[config.mk]
export PLATFORM = asap7
export DESIGN_NAME = remainder_reconstructor
export DESIGN_NICKNAME = d
export VERILOG_FILES = /design/src/rtl/remainder_reconstructor.sv
export SDC_FILE = /design/constraint.sdc
export NUM_CORES = 1
export LEC_CHECK = 0
export BUFFER_PORTS_ARGS = -buffer_cell BUFx2_ASAP7_75t_R
export CORE_MARGIN = 1
export CORE_UTILIZATION = 50
export CORNER = WC
export CTS_CLUSTER_SIZE = 24
export DETAILED_ROUTE_END_ITERATION = 7
export HOLD_SLACK_MARGIN = 15.0
export PLACE_DENSITY = 0.7
export SYNTH_ARGS = -nofsm -noshare
export SYNTH_HDL_FRONTEND = slang
export SYNTH_SLANG_ARGS = --single-unit
[constraint.sdc]
# times in ps, capacitances in fF
create_clock -name clk -period 670 [get_ports clk]
set_input_delay 100.5 -clock clk [delete_from_list [all_inputs] [get_ports clk]]
set_output_delay 100.5 -clock clk [all_outputs]
set_load 0.5 [all_outputs]
[src/rtl/remainder_reconstructor.sv]
// Shift-add multiply-accumulate: product = multiplicand * multiplier + addend, with overflow flag.
// Processes one multiplier bit per clock and stops as soon as the remaining multiplier bits are zero.
module remainder_reconstructor (
    input  logic        clk,
    input  logic        rst_n,
    input  logic        start,
    input  logic [31:0] multiplicand,
    input  logic [31:0] multiplier,
    input  logic [31:0] addend,
    output logic [31:0] product,
    output logic        overflow,
    output logic        busy,
    output logic        done,
    output logic [1:0]  dbg_state
);

    typedef enum logic [1:0] {
        S_IDLE = 2'd0,
        S_CALC = 2'd1,
        S_DONE = 2'd2
    } state_t;

    state_t      r_state;
    logic [63:0] r_acc;
    logic [63:0] r_mcand;
    logic [31:0] r_mult;
    logic [31:0] r_product;
    logic        r_overflow;
    logic        r_busy;
    logic        r_done;

    logic [63:0] w_acc_next;

    // The 64-bit accumulator tops out at 2^64 - 2^32, so this sum never wraps.
    assign w_acc_next = r_mult[0] ? (r_acc + r_mcand) : r_acc;

    // Handshake: start is sampled only in IDLE and is never queued; done is a
    // one-cycle pulse, and product/overflow stay stable from done until the next completion.
    always_ff @(posedge clk or negedge rst_n) begin
        if (!rst_n) begin
            r_state    <= S_IDLE;
            r_acc      <= 64'd0;
            r_mcand    <= 64'd0;
            r_mult     <= 32'd0;
            r_product  <= 32'd0;
            r_overflow <= 1'b0;
            r_busy     <= 1'b0;
            r_done     <= 1'b0;
        end else begin
            case (r_state)
                S_IDLE: begin
                    r_done <= 1'b0;
                    if (start) begin
                        if (multiplier != 32'd0) begin
                            r_acc   <= {32'd0, addend};
                            r_mcand <= {32'd0, multiplicand};
                            r_mult  <= multiplier;
                            r_busy  <= 1'b1;
                            r_state <= S_CALC;
                        end else begin
                            r_product  <= addend;
                            r_overflow <= 1'b0;
                            r_done     <= 1'b1;
                            r_state    <= S_DONE;
                        end
                    end
                end
                S_CALC: begin
                    if (r_mult != 32'd0) begin
                        r_acc   <= w_acc_next;
                        r_mcand <= {r_mcand[62:0], 1'b0};
                        r_mult  <= {1'b0, r_mult[31:1]};
                    end else begin
                        r_product  <= r_acc[31:0];
                        r_overflow <= |r_acc[63:32];
                        r_busy     <= 1'b0;
                        r_done     <= 1'b1;
                        r_state    <= S_DONE;
                    end
                end
                S_DONE: begin
                    r_done  <= 1'b0;
                    r_state <= S_IDLE;
                end
                default: begin
                    r_state <= S_IDLE;
                end
            endcase
        end
    end

    assign product   = r_product;
    assign overflow  = r_overflow;
    assign busy      = r_busy;
    assign done      = r_done;
    assign dbg_state = r_state;

endmodule

Yosys cells after proc, flatten, opt, wreduce, memory -nomap -nowiden
Index checks and enable logic that the tools add are counted.

storage, ports and cells
  bits in registers = 197
  bits in latches = 0
  RAM bits = 0
  bits in read-only memories = 0
  input port bits = 99
  word-level logic and storage cells = 62
  memories kept = 0

operators by class
  add/sub/neg operators = 1
  multiply operators = 0
  div/mod/pow operators = 0
  magnitude comparators = 0
  equality and inequality tests = 8
  shift-type cells = 0
  mux-type cells = 33
  bitwise gates (word level) = 0
  reductions and logical operators = 12

operators by type and width
  operator            count
  $mux 64             7
  $pmux 64 s2         2
  $mux 32             6
  $pmux 32 s2         2
  $add 64x64->64      1
  $reduce_bool 32->1  2
  $reduce_or 32->1    1
  $ne 2x2->1 const B  6
  $reduce_and 4->1    3
  $mux 1              9
  $mux 2              3
  $reduce_and 5->1    1
  $pmux 1 s2          2
  $pmux 2 s2          1
  $reduce_and 2->1    2
  $pmux 1 s3          1
  $reduce_bool 3->1   1
  $eq 2x1->1 const B  1
  $eq 2x2->1 const B  1
  $logic_not 2->1     1
  $reduce_bool 2->1   1

Longest topological paths before layout
Gate-level depths: netlist (run 1).

  depth after elaboration = 4
  depth in mapped cells = 12
  depth with buffers taken out = 11

Worst setup path after synthesis (run 1)
OpenSTA, ideal clock, no wires.

  path kind = reg-to-reg
  start point = register r_mcand[1]
  end point = register r_acc[42]
  library setup time = 37.5 ps
  data arrival time = 626.7 ps
  required time = 632.5 ps
  path slack = 5.8 ps
  cell stages (with the launch flop) = 12
  clock period less this slack = 664.2 ps
  cells stage by stage = DFFASRHQNx1 -> INVx1 -> FAx1 -> OA211x2 -> OR5x1 -> AOI21x1 -> AO211x2 -> AO211x2 -> AO21x1 -> XNOR2x2 -> OA21x2 -> OAI21x1

on the way
  word-level cells in the longest chain between the ends = 4

RTL lines
  what                    line  text
  start, declared         25    logic [63:0] r_mcand;
  start signal, assigned  56    r_mcand <= {32'd0, multiplicand};
  start signal, assigned  71    r_mcand <= {r_mcand[62:0], 1'b0};
  $add 64x64->64          35    assign w_acc_next = r_mult[0] ? (r_acc + r_mcand) : r_acc;
  $mux 64                 35
  $mux 64                 69    if (r_mult != 32'd0) begin
  $pmux 64 s2             50    case (r_state)
  end signal, assigned    55    r_acc <= {32'd0, addend};
  end signal, assigned    70    r_acc <= w_acc_next;
  end, declared           24    logic [63:0] r_acc;

Every way passes these cells. The select of a mux whose other input is x is not followed.
A chain may end at the register's enable or synchronous reset.

Final worst setup path (run 1)
  start point = register r_mcand[1]
  end point = register r_acc[51]

Same word-level chain as after synthesis.

==> results of run 1 <==
==> placed cells by master, fill, tap and decap left out, types with 5 or more instances in the layout <==
cell         synthesis  routed
BUFx6f               8      11
OR2x2               34      34
OR4x1               11      11
AND3x1              46      46
NOR2x1              67      67
AO33x2               6       6
OAI21x1             75      75
AND5x1              12      12
OA211x2            129     129
OA21x2              54      54
INVx1              123     122
BUFx16f              0      16
NAND2x1            167     167
AO211x2             13      13
TIEHIx1              1     197
OR5x1                9       9
BUFx5                0       5
NOR3x1              15      15
AO32x1              13      13
MAJx2               27      27
OA22x2               8       8
AND2x2              84      84
AND4x1              67      67
OAI22x1             30      30
AO22x1              12      12
BUFx3               38      10
NAND3x1              7       7
DFFASRHQNx1        197     197
OR3x1               53      53
XNOR2x1             19      19
AOI21x1            124     124
AOI211x1            24      24
XNOR2x2             41      41
AO21x1              98      96
XOR2x2              65      65
AO221x1             40      40
BUFx2              113     277
==> sequential cells by signal, summed over array words and instances (netlist names) <==
signal / count
r_mcand: 64
r_mult: 32
r_acc: 64
overflow: 1
dbg_state: 2
done: 1
product: 32
busy: 1
==> worst max-delay path, cell delays in order, from the launching register on <==
cell and delay [ps]:
DFFASRHQNx1 94, BUFx2 46, OA211x2 65, OR5x1 93, AOI21x1 28, OAI21x1 39, OAI21x1 49, BUFx3 41
AND4x1 60, NOR3x1 37, OA31x2 47, AOI21x1 19
==> layer usage <==
metal / routed length, um / global-route usage / vias up / share of wire
M3: 3130 / 0.262 / 1412 / 0.50
M1: - / - / 7154 / -
M6: 4 / 0 / 2 / 0.00064
M2: 2210 / 0.298 / 11204 / 0.35
M5: 219 / 0.0324 / 6 / 0.035
M7: 0 / 0 / - / 0
M4: 692 / 0.0313 / 195 / 0.11
==> power groups by stage <==
stage	Sequential, mW	Combinational (mW)	Clock, mW
after floorplan	0.497	1.42	0
after global placement	0.529	1.64	0
after detailed placement	0.531	1.65	0
after CTS	0.527	1.66	0.283
after global routing	0.536	1.75	0.292
final	0.528	1.68	0.280
==> cells by family (layout without fill, tap and decap cells) <==
group	Yosys count	count (layout)	share of synthesized area
buf+inv	291	458	0.0766
flops	197	197	0.299
other cells	1	197	0.000175
xor+xnor	125	125	0.0813
fa+ha+maj	28	28	0.0150
simple gates	573	573	0.214
compound gates	645	645	0.314
==> stage by stage <==
step | util | hold slack [ps] | cell area (sq um) | setup WS, ps
floorplan | - | 72.3 | 259 | 5.79
global placement | 0.551 | 83.9 | 272 | 5.34
detailed placement | 0.551 | 83.8 | 272 | -4.03
CTS | 0.569 | 15.3 | 281 | 3.57
global route | 0.570 | 16.7 | 281 | -11.1
finish | 0.570 | 21.3 | 281 | 8.61
==> how the worst max path moves through the flow <==
stage | start | end | slack, ps | cells after the start
after floorplan | r_mcand[1] | r_acc[42] | 6 | 11
after detailed placement | multiplier[12] | r_acc[13] | -4 | 10
after global placement | multiplier[12] | r_acc[13] | 5 | 10
final | r_mcand[1] | r_acc[51] | 9 | 11
after CTS | r_mcand[0] | r_acc[58] | 4 | 11
after global routing | r_mcand[0] | r_acc[30] | -11 | 11
==> what timing repair did <==
action / in CTS / in global routing
endpoints found under the setup margin: 2 / 13
setup buffers: 0 / 7
resized for setup: 0 / 1
pin swaps: 6 / 10
hold buffers: 7 / 1
endpoints found under the hold margin: 50 / 1
==> area by class of cell <==
| cell class | instances | area, sq um | area share |
|---|---|---|---|
| inverters | 123 | 5.42 | 0.0193 |
| flip-flops and latches | 197 | 74.7 | 0.265 |
| repair buffers | 303 | 23.4 | 0.0830 |
| clock buffers | 21 | 5.93 | 0.0211 |
| tie cells | 197 | 8.62 | 0.0306 |
| clock inverters | 11 | 2.30 | 0.00819 |
| well taps | 164 | 4.78 | 0.0170 |
| multi-input cells | 1371 | 156 | 0.555 |
==> metrics, run 1 <==
Area growth, synth to finish 12.5%; Hold Path Class input port to flop; reg2reg setup slack 9 ps; slew at the pin closest to its max-slew limit 242 ps; crit-path max FO 5; RSZ-0062 raised after global routing yes; All-Layer GR Usage 0.128; top_reg_cell synth DFFASRHQNx1; largest cells by area after synthesis DFFASRHQNx1 30%, OA211x2 6.0%, NAND2x1 5.8%, AOI21x1 5.8%, XOR2x2 4.2%; post-layout power 2.49 mW; placed cell count 2340; FF-to-FF path depth 11; leading cell types by count after synthesis 197 x DFFASRHQNx1, 167 x NAND2x1, 129 x OA211x2; final wirelength 6260 um; P_int 1.34 mW; vias in the first global route 17699; Clock Tree Buf Depth 2; clock group share of total power 0.113; total CTS buffers 17; worst setup path category flop to flop; Die W 24.4 um; setup violators final 0; Fmax 1.51 GHz; Port Buf Inserts 135; # clock sinks 197; # diodes 0; routed via count 19973; row count 82; # H-tree levels 4; fin nets 2310; setup TNS 0 ps; Chip Height 24.4 um; fraction of layout cells with a size suffix above 1 0.366; pin count of the biggest net entering global routing 74; grt total ovfl 0; Max VDD drop 5860 uV; Routed WL per cell 2.62 um; Core Region 494 sq um; worst r2r src r_mcand[1]; netlist area before placement 250 sq um; largest area contributor in the netlist DFFASRHQNx1; routability congestion estimate 0.642; status complete, no violations; hpwl dp 4850 um; capturing point of the worst reg2reg path r_acc[51]; Mapped Cells 1860; Min-Delay Path Depth 3; Post-synth ARST share 1.00; Cell variety after synth 46; fin cells 2387; Cell Pwr Density 8840 nW/um^2; Tmin final 661 ps; global-route wire length before repair 9590 um; Clock Skews 12.9 ps; Filler cells 2654; Gate power share 0.675; antenna viol nets, final 0; sequential fraction of the synthesis area 0.299; hold_sp addend[23]; Die ar. 594 sq um; register bit total from synthesis 197; insertion delay to the later sink of the worst-skew pair 125 ps; Ports 136; data required time of the worst path 753 ps; starting density of the core 0.506; maxcap violations 0; clk slew on worst S/H paths 22 ps; Sw Share 0.461; DR DRC count 0; clock root buffer BUFx8; Arr. time, crit path 744 ps; 1st-pass router iterations 6; CTS tree done; final hold vios 0; Critical Path Sink Type flop; final period utilization 0.987; Leak 2960 nW; Max Slew Vio Count 0; Psw 1.15 mW; Setup crit start kind flop; Sequential Power Share 0.212; end of the worst hold path r_acc[23]; Avg Synthesized Cell Area 0.134 sq um; yosys warns 1; DR iter-0 viols 554; cell with the most instances after synthesis DFFASRHQNx1; DR vias/cell 8.37; Slew HR 0.242; Synth top area share 0.299
Power figures use the tool's default switching activity.
==> run 2: changes to the inputs <==
Settings changed: CORE_MARGIN 1 to 1.2, CORE_UTILIZATION 50 to 56, PLACE_DENSITY 0.7 to 0.81.
==> run 2 against run 1 <==
Sequential share of layout area down 0.35 points. Critical path depth unchanged. Utilization grew 8.1 points. Hold slack better by 4.9 ps. Power fell by 2.2%. Via count is 2.4% higher. Sequential power is essentially flat. Worst setup slack worse by 2.4 ps. Fmax shrank 0.36%.
==> metrics, run 2 (synthesized netlist as in run 1, its figures left out) <==
Gate power share 0.691 (+0.016); crit-path max FO 3 (-2); # diodes 0 (unchanged); DP Worst Slack 3.76 ps (+7.79 ps); # H-tree levels 4 (unchanged); worst setup path category flop to flop; Max VDD drop 5120 uV (-13%); # clock sinks 197 (unchanged); fin nets 2402 (+4.0%); Max Slew Vio Count 0 (unchanged); final wirelength 6340 um (+1.3%); status complete, no violations; clk slew on worst S/H paths 28 ps (+6 ps); pin count of the biggest net entering global routing 95 (+28%); Die W 23.5 um (-3.4%); Die ar. 554 sq um (-6.7%); slew at the pin closest to its max-slew limit 283 ps (+40.4 ps); capturing point of the worst reg2reg path r_acc[42]; vias in the first global route 18006 (+1.7%); clock root buffer BUFx4; Filler cells 2210 (-17%); RSZ-0062 raised after global routing yes; hpwl dp 4800 um (-0.97%); FF-to-FF path depth 11 (unchanged); Core Region 438 sq um (-11%); data required time of the worst path 776 ps (+23 ps); launch point of the worst path r_mcand[0]; Clock Tree Buf Depth 2 (unchanged); most frequent cells in the layout 374 x BUFx2, 197 x DFFASRHQNx1, 197 x TIEHIx1; Psw 1.14 mW (-0.47%); Chip Height 23.5 um (-3.4%); Clock Skews 11.5 ps (-1.40 ps); clock group share of total power 0.090 (-0.023); Cell Pwr Density 8540 nW/um^2 (-3.4%); All-Layer GR Usage 0.134 (+0.00658); Top Registers r_acc x64, r_mcand x64; Multi-input gate area 156 sq um (unchanged); Routed WL per cell 2.57 um (-2.0%); 1st-pass router iterations 6 (unchanged); total CTS buffers 17 (unchanged); final period utilization 0.991 (+0.00358); Leak 3000 nW (+1.3%); CTS tree done; Ports 136 (unchanged); starting density of the core 0.571 (+0.0647); maxcap violations 0 (unchanged); routability congestion estimate 0.618 (-3.8%); Slew HR 0.116 (-0.126); insertion delay to the later sink of the worst-skew pair 142 ps (+18 ps); Seq. cell area 74.7 sq um (unchanged); Setup crit start kind flop; routed via count 20452 (+2.4%); Sw Share 0.469 (+0.00795); final core utilization 0.651 (+0.0814); worst r2r src r_mcand[0]; DR iter-0 viols 655 (+18%); end of the worst hold path r_acc[7]; setup violators final 0 (unchanged); reg2reg setup slack 6 ps (-2 ps); Port Buf Inserts 135 (unchanged); Sequential Power Share 0.218 (+0.006); final worst slack 6.22 ps (-2.40 ps); Tmin final 664 ps (+2.40 ps); WHS 26.2 ps (+4.92 ps); most common cell after layout, fill and taps aside BUFx2; global-route wire length before repair 9610 um (+0.28%); P_int 1.29 mW (-3.6%); DR DRC count 0 (unchanged); final hold vios 0 (unchanged); fraction of layout cells with a size suffix above 1 0.392 (+0.0261); Min-Delay Path Depth 4 (+1); Arr. time, crit path 769 ps (+25 ps); antenna viol nets, final 0 (unchanged); DR vias/cell 8.28 (-1.0%); Fmax 1.51 GHz (-0.36%); Area growth, synth to finish 14.0%; hold_sp addend[7]; grt total ovfl 0 (unchanged); Hold Path Class input port to flop; Critical Path Sink Type flop; row count 77 (-6.1%)
-- run 2: cell types whose count changed in the layout (fill, tap and decap cells not counted), moves of 2 or more --
cell | previous run | this run
BUFx10 | 1 | 18
BUFx16f | 16 | 0
BUFx2 | 277 | 374
BUFx3 | 10 | 7
BUFx6f | 11 | 9
INVx1 | 122 | 120
INVx2 | 0 | 2
INVx6 | 0 | 3
-- run 2: metal layers --
layer,GRT usage,routed length (um),vias to the layer above
M5,0.0286,161,2
M2,0.301,2000,11209
M6,0,3,0
M3,0.287,3280,1760
M4,0.0362,895,145
M7,0,0,-
M1,-,-,7336
-- run 2: stage by stage --
stage                     total power [mW]  TNS [ps]  instances  cell area (sq um)
after floorplan                       1.92         0       2056                259
after global placement                2.15         0       2329                271
after detailed placement              2.18         0       2329                271
after CTS                             2.40         0       2410                281
after global routing                  2.51     -22.1       2469                285
final                                 2.43         0       2469                285
-- run 2: final cells by class --
cell class                      count  area share
Sequential cell                   197       0.262
Tie cell                          197      0.0302
Multi-Input combinational cell   1371       0.548
Timing Repair Buffer              395       0.105
Clock inverter                     10     0.00522
Clock buffer                       22      0.0147
Inverter                          123      0.0191
Tap cell                          154      0.0158
-- run 2: worst max-delay path by stage --
| stage | to | slack [ps] | cells past startpoint |
|---|---|---|---|
| 2_1_floorplan | r_acc[42] | 6 | 11 |
| 3_3_place_gp | r_mcand[50] | 7 | 11 |
| 3_5_place_dp | r_mcand[57] | 4 | 11 |
| 4_1_cts | r_acc[50] | 0.7 | 12 |
| 5_1_grt | r_acc[42] | -7 | 11 |
| 6_report | r_acc[42] | 6 | 11 |
-- run 2: repair_timing --
action                     in CTS  in global routing
pin swaps                       2                 17
hold buffers                   49                 53
hold endpoints to repair      114                 54
setup endpoints to repair       1                 14
setup buffers                   0                  6
-- run 2: power groups by stage --
stage	Clock, mW	Sequential (mW)	Combinational [mW]
after floorplan	0	0.497	1.42
after global routing	0.230	0.539	1.74
after detailed placement	0	0.534	1.65
final	0.220	0.531	1.68
after global placement	0	0.531	1.62
after CTS	0.220	0.529	1.65
-- run 2: worst max-delay path, stage by stage (launching register included) --
cell and delay, ps:
DFFASRHQNx1 101, NOR2x1 29, FAx1 42, OA211x2 77, OR5x1 72, AOI21x1 38
AO211x2 62, AO211x2 47, AO21x1 40, XNOR2x2 62, OA21x2 39, OAI21x1 19
